`src/rtl/cpu_pkg.sv`:
```
// Shared encodings for the 16-bit CPU sequencer: states, opcode/ext fields,
// datapath mux selects and the instruction class produced by the decoder.
package cpu_pkg;

    localparam int unsigned INSTR_W = 16;
    localparam int unsigned FIELD_W = 4;
    localparam int unsigned CNT_W   = 4;

    typedef enum logic [2:0] {
        ST_FETCH  = 3'd0,
        ST_DECODE = 3'd1,
        ST_EXEC   = 3'd2,
        ST_MEMRD  = 3'd3,
        ST_MEMWR  = 3'd4,
        ST_LDWB   = 3'd5,
        ST_BRANCH = 3'd6,
        ST_JAL    = 3'd7
    } state_e;

    // R-type ext codes double as the immediate-form opcodes
    localparam logic [FIELD_W-1:0] OP_RTYPE = 4'b0000;
    localparam logic [FIELD_W-1:0] OP_MEM   = 4'b0100;
    localparam logic [FIELD_W-1:0] OP_BCOND = 4'b1100;
    localparam logic [FIELD_W-1:0] OPC_ADD  = 4'b0101;
    localparam logic [FIELD_W-1:0] OPC_SUB  = 4'b1001;
    localparam logic [FIELD_W-1:0] OPC_CMP  = 4'b1011;
    localparam logic [FIELD_W-1:0] OPC_AND  = 4'b0001;
    localparam logic [FIELD_W-1:0] OPC_OR   = 4'b0010;
    localparam logic [FIELD_W-1:0] OPC_XOR  = 4'b0011;
    localparam logic [FIELD_W-1:0] OPC_MOV  = 4'b1101;
    localparam logic [FIELD_W-1:0] OPC_LSH  = 4'b1000;
    localparam logic [FIELD_W-1:0] OPC_LUI  = 4'b1111;
    localparam logic [FIELD_W-1:0] EXT_NOP  = 4'b0000;

    localparam logic [FIELD_W-1:0] EXT_LOAD  = 4'b0000;
    localparam logic [FIELD_W-1:0] EXT_STOR  = 4'b0100;
    localparam logic [FIELD_W-1:0] EXT_JAL   = 4'b1000;
    localparam logic [FIELD_W-1:0] EXT_JCOND = 4'b1100;

    localparam logic [1:0] PC_SRC_INC  = 2'd0;
    localparam logic [1:0] PC_SRC_DISP = 2'd1;
    localparam logic [1:0] PC_SRC_REG  = 2'd2;

    localparam logic [1:0] WB_ALU  = 2'd0;
    localparam logic [1:0] WB_MEM  = 2'd1;
    localparam logic [1:0] WB_LINK = 2'd2;

    typedef enum logic [2:0] {
        CL_ALU,
        CL_LOAD,
        CL_STOR,
        CL_BRANCH,
        CL_JAL,
        CL_NOP,
        CL_ILLEGAL
    } iclass_e;

    typedef struct packed {
        logic       pc_en;
        logic [1:0] pc_src;
        logic       ir_en;
        logic       mem_re;
        logic       mem_we;
        logic       addr_sel;
        logic       alu_en;
        logic       psr_we;
        logic       reg_we;
        logic [1:0] wb_sel;
        logic       illegal;
    } ctrl_t;

endpackage

```
`src/rtl/cpu_sequencer_decode.sv`:
```
// Combinational instruction classifier: maps IR opcode/ext to an instruction
// class plus register-write, PSR-write and branch-target flags.
module instr_class_decode
    import cpu_pkg::*;
(
    input  logic [INSTR_W-1:0] i_instr,
    output iclass_e            o_class,
    output logic               o_writes_reg,
    output logic               o_writes_psr,
    output logic               o_branch_reg
);

    logic [FIELD_W-1:0] w_op;
    logic [FIELD_W-1:0] w_ext;
    logic               w_unused;

    assign w_op     = i_instr[15:12];
    assign w_ext    = i_instr[7:4];
    assign w_unused = ^{i_instr[11:8], i_instr[3:0]};

    always_comb begin
        o_class      = CL_ILLEGAL;
        o_writes_reg = 1'b0;
        o_writes_psr = 1'b0;
        o_branch_reg = 1'b0;
        case (w_op)
            OP_RTYPE: begin
                if (w_ext == EXT_NOP) begin
                    o_class = CL_NOP;
                end else begin
                    o_class      = CL_ALU;
                    o_writes_reg = (w_ext != OPC_CMP);
                    o_writes_psr = (w_ext == OPC_ADD) || (w_ext == OPC_SUB) ||
                                   (w_ext == OPC_CMP);
                end
            end
            OPC_ADD, OPC_SUB, OPC_CMP, OPC_AND, OPC_OR, OPC_XOR,
            OPC_MOV, OPC_LSH, OPC_LUI: begin
                o_class      = CL_ALU;
                o_writes_reg = (w_op != OPC_CMP);
                o_writes_psr = (w_op == OPC_ADD) || (w_op == OPC_SUB) ||
                               (w_op == OPC_CMP);
            end
            OP_MEM: begin
                case (w_ext)
                    EXT_LOAD:  o_class = CL_LOAD;
                    EXT_STOR:  o_class = CL_STOR;
                    EXT_JAL:   o_class = CL_JAL;
                    EXT_JCOND: begin
                        o_class      = CL_BRANCH;
                        o_branch_reg = 1'b1;
                    end
                    default:   o_class = CL_ILLEGAL;
                endcase
            end
            OP_BCOND: o_class = CL_BRANCH;
            default:  o_class = CL_ILLEGAL;
        endcase
    end

endmodule

```
`src/rtl/cpu_sequencer.sv`:
```
// Multi-cycle control FSM: sequences fetch, decode, execute, memory access and
// branch/jump for the shared datapath, with a mem_ready stall timeout.
module cpu_sequencer
    import cpu_pkg::*;
#(
    parameter logic [1:0]  RESET_PC_SEL = 2'd0,
    parameter int unsigned MEM_TIMEOUT  = 15
) (
    input  logic               clk,
    input  logic               reset,
    input  logic [INSTR_W-1:0] instr,
    input  logic               mem_ready,
    input  logic               cond_true,
    output logic               pc_en,
    output logic [1:0]         pc_src,
    output logic               ir_en,
    output logic               mem_re,
    output logic               mem_we,
    output logic               addr_sel,
    output logic               alu_en,
    output logic               psr_we,
    output logic               reg_we,
    output logic [1:0]         wb_sel,
    output logic [2:0]         state,
    output logic               illegal
);

    state_e             r_state;
    state_e             w_next;
    logic [CNT_W-1:0]   r_cnt;
    logic               r_first;
    ctrl_t              w_ctrl;
    iclass_e            w_class;
    logic               w_writes_reg;
    logic               w_writes_psr;
    logic               w_branch_reg;
    logic               w_wait;
    logic               w_timeout;

    instr_class_decode u_decode (
        .i_instr      (instr),
        .o_class      (w_class),
        .o_writes_reg (w_writes_reg),
        .o_writes_psr (w_writes_psr),
        .o_branch_reg (w_branch_reg)
    );

    assign w_wait    = (r_state == ST_FETCH) || (r_state == ST_MEMRD) ||
                       (r_state == ST_MEMWR);
    assign w_timeout = w_wait && !mem_ready && (r_cnt == CNT_W'(MEM_TIMEOUT));

    // State, stall counter and first-fetch-after-reset flag
    always_ff @(posedge clk) begin
        if (reset) begin
            r_state <= ST_FETCH;
            r_cnt   <= '0;
            r_first <= 1'b1;
        end else begin
            r_state <= w_next;
            if ((w_next != r_state) || mem_ready || w_timeout || !w_wait) begin
                r_cnt <= '0;
            end else begin
                r_cnt <= r_cnt + CNT_W'(1);
            end
            if ((r_state == ST_FETCH) && mem_ready) begin
                r_first <= 1'b0;
            end
        end
    end

    always_comb begin
        w_next = r_state;
        w_ctrl = '0;
        case (r_state)
            ST_FETCH: begin
                w_ctrl.mem_re = 1'b1;
                if (mem_ready) begin
                    w_ctrl.ir_en  = 1'b1;
                    w_ctrl.pc_en  = 1'b1;
                    w_ctrl.pc_src = r_first ? RESET_PC_SEL : PC_SRC_INC;
                    w_next        = ST_DECODE;
                end
            end
            ST_DECODE: begin
                case (w_class)
                    CL_ALU:    w_next = ST_EXEC;
                    CL_LOAD:   w_next = ST_MEMRD;
                    CL_STOR:   w_next = ST_MEMWR;
                    CL_BRANCH: w_next = ST_BRANCH;
                    CL_JAL:    w_next = ST_JAL;
                    CL_NOP:    w_next = ST_FETCH;
                    default: begin
                        w_ctrl.illegal = 1'b1;
                        w_next         = ST_FETCH;
                    end
                endcase
            end
            ST_EXEC: begin
                w_ctrl.alu_en = 1'b1;
                w_ctrl.wb_sel = WB_ALU;
                w_ctrl.reg_we = w_writes_reg;
                w_ctrl.psr_we = w_writes_psr;
                w_next        = ST_FETCH;
            end
            ST_MEMRD: begin
                w_ctrl.mem_re   = 1'b1;
                w_ctrl.addr_sel = 1'b1;
                if (mem_ready) begin
                    w_next = ST_LDWB;
                end
            end
            ST_LDWB: begin
                w_ctrl.reg_we = 1'b1;
                w_ctrl.wb_sel = WB_MEM;
                w_next        = ST_FETCH;
            end
            ST_MEMWR: begin
                w_ctrl.mem_we   = 1'b1;
                w_ctrl.addr_sel = 1'b1;
                if (mem_ready) begin
                    w_next = ST_FETCH;
                end
            end
            ST_BRANCH: begin
                if (cond_true) begin
                    w_ctrl.pc_en  = 1'b1;
                    w_ctrl.pc_src = w_branch_reg ? PC_SRC_REG : PC_SRC_DISP;
                end
                w_next = ST_FETCH;
            end
            ST_JAL: begin
                w_ctrl.reg_we = 1'b1;
                w_ctrl.wb_sel = WB_LINK;
                w_ctrl.pc_en  = 1'b1;
                w_ctrl.pc_src = PC_SRC_REG;
                w_next        = ST_FETCH;
            end
            default: w_next = ST_FETCH;
        endcase
        // A stalled access that times out issues nothing but the illegal pulse
        if (w_timeout) begin
            w_ctrl         = '0;
            w_ctrl.illegal = 1'b1;
            w_next         = ST_FETCH;
        end
        // Reset drops any in-flight request so memory never sees a write
        if (reset) begin
            w_ctrl = '0;
        end
    end

    assign pc_en    = w_ctrl.pc_en;
    assign pc_src   = w_ctrl.pc_src;
    assign ir_en    = w_ctrl.ir_en;
    assign mem_re   = w_ctrl.mem_re;
    assign mem_we   = w_ctrl.mem_we;
    assign addr_sel = w_ctrl.addr_sel;
    assign alu_en   = w_ctrl.alu_en;
    assign psr_we   = w_ctrl.psr_we;
    assign reg_we   = w_ctrl.reg_we;
    assign wb_sel   = w_ctrl.wb_sel;
    assign illegal  = w_ctrl.illegal;
    assign state    = r_state;

endmodule

```
`config.mk`:
```
export PLATFORM = asap7
export DESIGN_NAME = cpu_sequencer
export DESIGN_NICKNAME = d
export VERILOG_FILES = /design/src/rtl/cpu_pkg.sv /design/src/rtl/cpu_sequencer_decode.sv /design/src/rtl/cpu_sequencer.sv
export SDC_FILE = /design/constraint.sdc
export NUM_CORES = 1
export LEC_CHECK = 0
export ABC_AREA = 1
export BUFFER_PORTS_ARGS = -buffer_cell BUFx2_ASAP7_75t_R
export CORE_UTILIZATION = 53
export CORNER = BC
export DETAILED_ROUTE_END_ITERATION = 10
export PLACE_DENSITY = 0.82
export SLEW_MARGIN = 20
export SYNTH_ARGS = -nofsm -noshare
export SYNTH_HDL_FRONTEND = slang
export SYNTH_SLANG_ARGS = --single-unit
```
`constraint.sdc`:
```
# times in ps, capacitances in fF
create_clock -name clk -period 219 [get_ports clk]
set_input_delay 32.85 -clock clk [delete_from_list [all_inputs] [get_ports clk]]
set_output_delay 32.85 -clock clk [all_outputs]
set_load 5 [all_outputs]
```
==> flow_metrics.env, run 1 <==
export IMPL_run_status="completed"
export IMPL_hold_viol_final=0
export IMPL_boundaryPins=36
export IMPL_hold_crit_endpoint="state[0]$_SDFF_PP0_"
export IMPL_static_leakage_power_nw=12.32
export IMPL_buffer_ports_inserted=27
export IMPL_reg2reg_from="state[1]$_SDFF_PP0_"
export IMPL_critical_path_required_ps=186
export IMPL_layout_drive_gt1_share_pct=49.43
export IMPL_core_region_area_um2=27.43
export IMPL_report_final_slew_viol_count=0
export IMPL_gp_congestion=0.4666
export IMPL_synth_seq_area_share_pct=13.30
export IMPL_setup_worst_path_class="reg -> out"
export IMPL_cts_sinks=7
export IMPL_fin_cells=214
export IMPL_clkSlewWorstSetupHoldPaths_ps=11
export IMPL_worstHoldPathCells=3
export IMPL_seqCellArea_um2=2.085
export IMPL_rr_worst_depth=9
export IMPL_yosysUniqueCellTypes=27
export IMPL_timing_slew_headroom_pct=88.26
export IMPL_diodes=0
export IMPL_p_per_area_nw_per_um2=9548
export IMPL_rrSetupSlack_ps=38
export IMPL_drc_errors=0
export IMPL_insertion_delay_ps=28
export IMPL_grt_first_pass_wirelength_um=462
export IMPL_vias_in_the_first_global_route=1220
export IMPL_path_max_fanout=4
export IMPL_grt_start_max_net_pins=9
export IMPL_gr_overflow_total=0
export IMPL_clock_path_buffers=2
export IMPL_end_kind="output port"
export IMPL_worstMarginPinSlew_ps=37.56
export IMPL_critPathLaunchType="flop"
export IMPL_fin_area_um2=19.29
export IMPL_fillerInstances=144
export IMPL_tritoncts="built"
export IMPL_setup_violations_final=0
export IMPL_die_w_um=7.382
export IMPL_detailed_place_area_um2=17.93
export IMPL_grt_util_all_layers_pct=6.712
export IMPL_first_iter_violations=14
export IMPL_multi_input_area_um2=11.59
export IMPL_drt_total_wl_um=274
export IMPL_irDropWorstVdd_mv=5.485
export IMPL_ant_nets=0
export IMPL_post_dp_hpwl_um=240.4
export IMPL_hold_buffers=0
export IMPL_timing_critical_path_arrival_ps=185
export IMPL_min_delay_path_class="in -> reg"
export IMPL_rr_endpoint="r_cnt[2]$_SDFF_PP0_"
export IMPL_final_min_clock_period_ps=218.0
export IMPL_synth_cells=141
export IMPL_area_growth_syn_to_layout_pct=25.64
export IMPL_fp_row_count=19
export IMPL_layout_worst_path_cycle_share_pct=99.55
export IMPL_max_clock_freq_mhz=4587
export IMPL_initial_core_util_pct=55.98
export IMPL_detailroute_via_count=1197
export IMPL_clk_root_buffer_cell="BUFx2"
export IMPL_rsz0062_at_grt="yes"
export IMPL_cts_htree_levels=1
export IMPL_via_per_inst=5.593
export IMPL_wl_per_cell_um=1.280
export IMPL_hold_path_startpoint="mem_ready"
export IMPL_mappedNetlistArea_um2=15.35
export IMPL_finClkSkew_ps=1.710
export IMPL_layout_nets=197
export IMPL_dieHeight_um=7.382
export IMPL_clock_buffers_created_by_tritoncts=3
export IMPL_maxCapViolCount=0
export IMPL_placedCellCount=202
export IMPL_yosysWarnings=1
export IMPL_synth_seq_cells=7
export IMPL_die_area_um2=54.49
export IMPL_drt_first_pass_iters=2
export IMPL_synthesis_nets=161
export IMPL_postSynthAreaPerCell_um2=0.1089
## timing repair
action	CTS	global route
endpoints found under the setup margin	4	4
gates resized for setup	8	6
setup buffers	5	3
pin swaps	1	1
## synthesized netlist by cell type
cell type / count / area, um^2
OA22x2: 1 / 0.1458
NAND2x1: 13 / 1.137
OR4x1: 2 / 0.2041
AND2x4: 1 / 0.1458
XNOR2x2: 1 / 0.1604
BUFx2: 2 / 0.1458
AND3x1: 5 / 0.4374
AND4x2: 1 / 0.1166
OR3x1: 3 / 0.2624
OA21x2: 6 / 0.6124
AND2x2: 6 / 0.5249
AOI21x1: 11 / 1.283
INVx1: 19 / 0.8311
AND3x2: 1 / 0.1021
XOR2x2: 1 / 0.1604
AOI211x1: 1 / 0.1750
NAND3x1: 1 / 0.1604
INVx4: 1 / 0.08748
NOR3x1: 6 / 0.9623
AO21x1: 2 / 0.1750
DFFHQNx1: 7 / 2.041
NOR2x2: 10 / 1.458
NOR2x1: 19 / 1.662
NAND2x2: 6 / 0.8748
INVx2: 6 / 0.3499
OAI21x1: 6 / 0.6998
BUFx6f: 3 / 0.4374
## state kept, by name, summed over array words and instances (netlist names)
signal / count
r_cnt: 4
state: 3
## per-stage QoR
stage / hold slack, ps / total power, W / setup TNS (ps) / worst slack [ps] / utilization [%]
after detailed placement: 47.49 / 0.0001346 / 0 / 15.72 / 65.39
after global placement: 47.11 / 0.0001335 / 0 / 18.17 / 65.39
final: 28.89 / 0.0001842 / 0 / 0.9871 / 70.33
after CTS: 28.70 / 0.0001802 / 0 / 1.361 / 68.63
after global routing: 28.52 / 0.0001901 / -12.16 / -4.039 / 70.33
after floorplan: 36.79 / 0.0001217 / 0 / 22.92 / -
## metal layers
metal | global-route usage, % | up-vias | wire length [um]
M1 | - | 512 | -
M7 | 0 | - | 0
M4 | 1.596 | 10 | 21
M5 | 3.181 | 0 | 10
M6 | 0 | 0 | 0
M3 | 15.09 | 43 | 141
M2 | 12.55 | 632 | 100
## worst max-delay path: stages, from the launching register on
cell and delay (ps):
DFFHQNx2 51, NOR2x2 15, AND2x4 17, AOI21x1 14, NOR2x2 14, NOR2x2 12, OA21x2 18, BUFx4f 15
## power by group
part	internal, W	switching, W	total, W
registers	0.0000518	0.00000381	0.0000556
logic	0.0000347	0.0000514	0.0000860
clock network	0.0000241	0.0000185	0.0000426
total	0.000110	0.0000737	0.000184
## placed cells by master (no fill, tap or decap)
cell / n
OAI21x1: 6
INVx2: 6
OR3x2: 1
AOI21x1: 11
NAND3x1: 1
NOR2x1: 19
INVx1: 19
BUFx2: 28
AND2x2: 6
AO21x1: 2
DFFHQNx1: 4
AND2x4: 1
NOR2x2: 10
BUFx6f: 2
NAND2x2: 8
BUFx3: 9
INVx4: 1
NAND2x1: 11
AND3x2: 1
AND4x2: 1
XNOR2x2: 1
XOR2x2: 1
BUFx4f: 1
AOI211x1: 1
NOR3x1: 6
AND3x1: 5
OA21x2: 6
OA22x2: 1
OR3x1: 2
OR4x1: 2
DFFHQNx2: 3
## cell type report
| class | instances | area share (%) |
|---|---|---|
| Timing Repair Buffer | 36 | 15.27 |
| Clock buffer | 4 | 1.512 |
| Inverter | 26 | 6.576 |
| Multi-Input combinational cell | 103 | 60.09 |
| Tap cell | 38 | 5.745 |
| Sequential cell | 7 | 10.81 |
## how the worst max path moves through the flow
stage                     cells after the start        to           startpoint  slack, ps
after floorplan                               4     pc_en  state[2]$_SDFF_PP0_         23
after global placement                        8   illegal            instr[13]         18
after detailed placement                      9   illegal             instr[5]         16
after CTS                                     7  addr_sel  r_cnt[0]$_SDFF_PP0_          1
after global routing                          7  addr_sel  state[1]$_SDFF_PP0_         -4
final                                         7  addr_sel  state[1]$_SDFF_PP0_          1
## cells by family after synthesis
group	after synthesis	share of synthesized area, %
XOR/XNOR	2	2.089
AND/OR/NAND/NOR	74	52.42
flip-flops	7	13.30
buffers and inverters	31	12.06
AO/OA/AOI/OAI	27	20.13
(Power assumes the default switching activity.)
==> run 2: changes to the inputs <==
--- a/config.mk
+++ b/config.mk
@@ -11,6 +11,7 @@
 export CORNER = BC
 export DETAILED_ROUTE_END_ITERATION = 10
 export PLACE_DENSITY = 0.82
+export RECOVER_POWER = 50
 export SLEW_MARGIN = 20
 export SYNTH_ARGS = -nofsm -noshare
 export SYNTH_HDL_FRONTEND = slang
==> constraint.sdc (replaced) <==
# times in ps, capacitances in fF
create_clock -name clk -period 219 [get_ports clk]
set_input_delay 43.8 -clock clk [delete_from_list [all_inputs] [get_ports clk]]
set_output_delay 43.8 -clock clk [all_outputs]
set_load 5 [all_outputs]
==> flow_metrics.env, run 2 (synthesis results as in run 1) <==
export IMPL_grt_first_pass_wirelength_um=535
export IMPL_insertion_delay_ps=28
export IMPL_max_clock_freq_mhz=4445
export IMPL_cts_sinks=7
export IMPL_cts_htree_levels=1
export IMPL_drt_total_wl_um=308
export IMPL_initial_core_util_pct=55.98
export IMPL_min_delay_path_class="in -> reg"
export IMPL_clock_buffers_created_by_tritoncts=3
export IMPL_fin_area_um2=20.94
export IMPL_path_max_fanout=4
export IMPL_run_status="finished, violations left"
export IMPL_wl_per_cell_um=1.351
export IMPL_largest_register_ffs=4
export IMPL_maxCapViolCount=0
export IMPL_detailed_place_area_um2=19.22
export IMPL_detailroute_wirelength_m4_um=31
export IMPL_rrSetupSlack_ps=50
export IMPL_vias_in_the_first_global_route=1299
export IMPL_first_iter_violations=1
export IMPL_end_kind="output port"
export IMPL_setup_worst_path_class="reg -> out"
export IMPL_gr_overflow_total=0
export IMPL_pre_cts_slack_ps=-2.348
export IMPL_post_dp_hpwl_um=264.6
export IMPL_clock_path_buffers=2
export IMPL_detailroute_via_count=1252
export IMPL_via_per_inst=5.491
export IMPL_layout_common_cells="BUFx3, BUFx2, NOR2x1, INVx1, NAND2x1"
export IMPL_buffer_ports_inserted=27
export IMPL_rsz0062_at_grt="yes"
export IMPL_layout_nets=211
export IMPL_boundaryPins=36
export IMPL_clk_root_buffer_cell="BUFx2"
export IMPL_worstMarginPinSlew_ps=33.00
export IMPL_clkSlewWorstSetupHoldPaths_ps=11
export IMPL_die_w_um=7.382
export IMPL_gp_congestion=0.4685
export IMPL_dieHeight_um=7.382
export IMPL_hold_viol_final=0
export IMPL_violations="negative setup slack"
export IMPL_final_min_clock_period_ps=225.0
export IMPL_layout_cells_most_common="BUFx3"
export IMPL_timing_slew_headroom_pct=89.69
export IMPL_report_final_slew_viol_count=0
export IMPL_timing_critical_path_arrival_ps=181
export IMPL_final_critical_path_setup_slack_ps=-5.951
export IMPL_tritoncts="built"
export IMPL_grt_start_max_net_pins=9
export IMPL_ant_nets=0
export IMPL_grt_util_all_layers_pct=7.768
export IMPL_layout_drive_gt1_share_pct=53.68
export IMPL_finClkSkew_ps=1.681
export IMPL_registers_top_by_ff_count="r_cnt"
export IMPL_p_per_area_nw_per_um2=9264
export IMPL_core_region_area_um2=27.43
export IMPL_drt_first_pass_iters=2
export IMPL_fp_row_count=19
export IMPL_die_area_um2=54.49
export IMPL_setup_violations_final=4
export IMPL_hold_buffers=0
export IMPL_route_m3_wl_um=163
export IMPL_static_leakage_power_nw=14.14
export IMPL_critical_path_required_ps=175
export IMPL_critPathLaunchType="flop"
export IMPL_drc_errors=0
export IMPL_routedLengthm2_um=103
export IMPL_layout_worst_path_cycle_share_pct=102.7
export IMPL_diodes=0
export IMPL_area_growth_syn_to_layout_pct=36.37
export IMPL_irDropWorstVdd_mv=6.602
[run 2: area by class of cell]
class | count | area (um^2)
multi-input cells | 103 | 11.75
fillers | 138 | 6.488
repair buffers | 50 | 4.389
flip-flops and latches | 7 | 2.070
inverters | 26 | 1.327
well taps | 38 | 1.108
clock buffers | 4 | 0.2916
[run 2: routing by layer]
metal  up-vias  GRT usage [%]  part of all wire [%]
M1         540              -                     -
M2         643          14.52                    33
M3          58          17.64                    53
M4          11          2.873                    10
M5           0          2.365                   3.2
M6           0              0                     0
M7           -              0                     0
[run 2: final timing paths]
check,startpoint,end,cells after the start
setup / recovery,state[1]$_SDFF_PP0_,addr_sel,7
hold / removal,mem_ready,state[2]$_SDFF_PP0_,3
setup reg to reg,state[1]$_SDFF_PP0_,r_cnt[1]$_SDFF_PP0_,8
hold reg to reg,r_cnt[0]$_SDFF_PP0_,r_cnt[0]$_SDFF_PP0_,1
[run 2: worst max-delay path, cell delays in order, from the launching register on]
cell,delay [ps]
DFFHQNx2,49
NAND2x1,18
NOR2x1,11
AOI21x1,16
NOR2x2,15
NOR2x2,12
OA21x2,18
BUFx6f,14
[run 2: power breakdown]
| group | switching (W) | leakage, nW | internal, W |
|---|---|---|---|
| registers | 0.00000308 | 1.23 | 0.0000516 |
| clock network | 0.0000182 | 0.174 | 0.0000240 |
| logic | 0.0000550 | 12.7 | 0.0000420 |
[run 2: timing repair]
| action | in CTS | in global routing |
|---|---|---|
| resized for setup | 22 | 6 |
| setup buffers | 6 | 2 |
| pin swaps | 6 | 4 |
| setup endpoints to repair | 6 | 9 |
[run 2: through the flow]
stage               cells  TNS, ps  total power, W  hold slack [ps]  util (%)
global placement      216        0       0.0001411            47.03     70.07
CTS                   226   -15.67       0.0001908            37.82     75.33
detailed placement    216   -2.348       0.0001426            47.21     70.07
global route          228   -39.01       0.0002001            38.97     76.34
finish                228   -16.56       0.0001940            38.53     76.34
floorplan             141        0       0.0001217            45.83         -
==> run 3: changes to the inputs <==
--- a/config.mk
+++ b/config.mk
@@ -10,6 +10,7 @@
 export CORE_UTILIZATION = 53
 export CORNER = BC
 export DETAILED_ROUTE_END_ITERATION = 10
+export MAX_ROUTING_LAYER = M5
 export PLACE_DENSITY = 0.82
 export RECOVER_POWER = 50
 export SLEW_MARGIN = 20
==> constraint.sdc (replaced) <==
# times in ps, capacitances in fF
create_clock -name clk -period 219 [get_ports clk]
set_input_delay 10.95 -clock clk [delete_from_list [all_inputs] [get_ports clk]]
set_output_delay 10.95 -clock clk [all_outputs]
set_load 5 [all_outputs]
==> flow_metrics.env, run 3 (synthesis results as in run 1) <==
export IMPL_run_status="completed"
export IMPL_worst_path_max_delay_cell="DFFHQNx1"
export IMPL_critical_path_required_ps=208
export IMPL_placedCellCount=201
export IMPL_grt_first_pass_wirelength_um=438
export IMPL_clock_buffers_created_by_tritoncts=3
export IMPL_ant_nets=0
export IMPL_via_per_inst=5.522
export IMPL_buffer_ports_inserted=27
export IMPL_fillerInstances=162
export IMPL_timing_critical_path_slowest_cell_delay_ps=49
export IMPL_static_leakage_power_nw=10.90
export IMPL_layout_worst_path_cycle_share_pct=95.24
export IMPL_clock_path_buffers=2
export IMPL_seqCellArea_um2=2.056
export IMPL_detailroute_via_count=1132
export IMPL_worst_path_most_repeated_cell="NOR2x2"
export IMPL_cts_sinks=7
export IMPL_timing_setup_tns_ps=0
export IMPL_setup_violations_final=0
export IMPL_p_per_area_nw_per_um2=9593
export IMPL_fin_area_um2=18.08
export IMPL_core_region_area_um2=27.43
export IMPL_report_final_slew_viol_count=0
export IMPL_clkSlewWorstSetupHoldPaths_ps=10
export IMPL_cp_cell_sequence="NAND2x1 -> NOR2x1 -> AOI21x1 -> NOR2x2 -> NOR2x2 -> OA21x2 -> BUFx2"
export IMPL_gp_congestion=0.5173
export IMPL_area_growth_syn_to_layout_pct=17.76
export IMPL_detailed_place_area_um2=17.85
export IMPL_grt_util_all_layers_pct=8.038
export IMPL_drt_total_wl_um=247
export IMPL_timing_critical_path_arrival_ps=198
export IMPL_timing_slew_headroom_pct=86.68
export IMPL_drc_errors=0
export IMPL_final_min_clock_period_ps=208.6
export IMPL_path_max_fanout=6
export IMPL_clk_root_buffer_cell="BUFx2"
export IMPL_post_cts_setup_buffers=0
export IMPL_drt_first_pass_iters=2
export IMPL_irDropWorstVdd_mv=5.636
export IMPL_hold_buffers=0
export IMPL_finClkSkew_ps=1.733
export IMPL_path_buf_inv=1
export IMPL_dieHeight_um=7.382
export IMPL_post_cts_resized=0
export IMPL_layout_nets=188
export IMPL_largest_register_ffs=4
export IMPL_hold_slack_ps=6.066
export IMPL_fp_row_count=19
export IMPL_wl_per_cell_um=1.205
export IMPL_critPathLaunchType="flop"
export IMPL_rsz0062_at_grt="no"
export IMPL_first_iter_violations=9
export IMPL_grt_start_max_net_pins=9
export IMPL_layout_common_cells="BUFx2, INVx1, NOR2x1, NAND2x1, AOI21x1"
export IMPL_setup_worst_path_class="reg -> out"
export IMPL_tritoncts="built"
export IMPL_layout_drive_gt1_share_pct=42.51
export IMPL_critPathTopFamily="simple AND/OR/NAND/NOR gates"
export IMPL_hold_viol_final=0
export IMPL_multi_input_area_um2=11.40
export IMPL_registers_top_by_ff_count="r_cnt"
export IMPL_finish_utilization_pct=65.92
export IMPL_boundaryPins=36
export IMPL_diodes=0
export IMPL_vias_in_the_first_global_route=1117
export IMPL_maxCapViolCount=0
export IMPL_post_dp_hpwl_um=233
export IMPL_min_delay_path_class="in -> reg"
export IMPL_die_area_um2=54.49
export IMPL_gr_overflow_total=0
export IMPL_worstMarginPinSlew_ps=42.63
export IMPL_fin_cells=205
export IMPL_max_clock_freq_mhz=4795
export IMPL_cts_htree_levels=1
export IMPL_end_kind="output port"
export IMPL_insertion_delay_ps=27
export IMPL_initial_core_util_pct=55.98
export IMPL_layout_cells_most_common="BUFx2"
export IMPL_die_w_um=7.382
run 3: tightest hold or removal path, cell delays in order:
cell	delay, ps
BUFx2	15
AOI21x1	10
AOI21x1	7
run 3: cell type report:
cell class | count | area share [%]
tap | 38 | 6.129
multi-input combinational | 103 | 63.06
timing repair buffer | 27 | 10.89
inverter | 26 | 6.935
sequential | 7 | 11.37
clock buffer | 4 | 1.613
run 3: report_power, final:
part	total [W]	internal, W	switching [W]
clock network	0.0000417	0.0000240	0.0000177
logic	0.0000767	0.0000278	0.0000489
registers	0.0000550	0.0000514	0.00000356
total	0.000173	0.000103	0.0000701
run 3: layer usage:
| metal | wire, um | track usage [%] | share of wire, % |
|---|---|---|---|
| M5 | 6 | 1.794 | 2.4 |
| M7 | 0 | - | 0 |
| M6 | 0 | - | 0 |
| M3 | 126 | 13.99 | 51 |
| M4 | 26 | 1.277 | 11 |
| M2 | 87 | 12.61 | 35 |
run 3: path summary, 6_finish.rpt:
check,start,end,slack (ps),cells past startpoint
max,state[0]$_SDFF_PP0_,addr_sel,10,7
min,mem_ready,state[0]$_SDFF_PP0_,6,3
max reg2reg,state[0]$_SDFF_PP0_,r_cnt[2]$_SDFF_PP0_,47,7
min reg2reg,r_cnt[1]$_SDFF_PP0_,r_cnt[1]$_SDFF_PP0_,48,2
run 3: per-stage QoR:
step	setup WS, ps	power [W]
5_1_grt	4.225	0.0001789
6_report	10.43	0.0001734
3_5_place_dp	36.43	0.0001340
2_1_floorplan	44.82	0.0001217
4_1_cts	6.149	0.0001750
3_3_place_gp	37.13	0.0001330
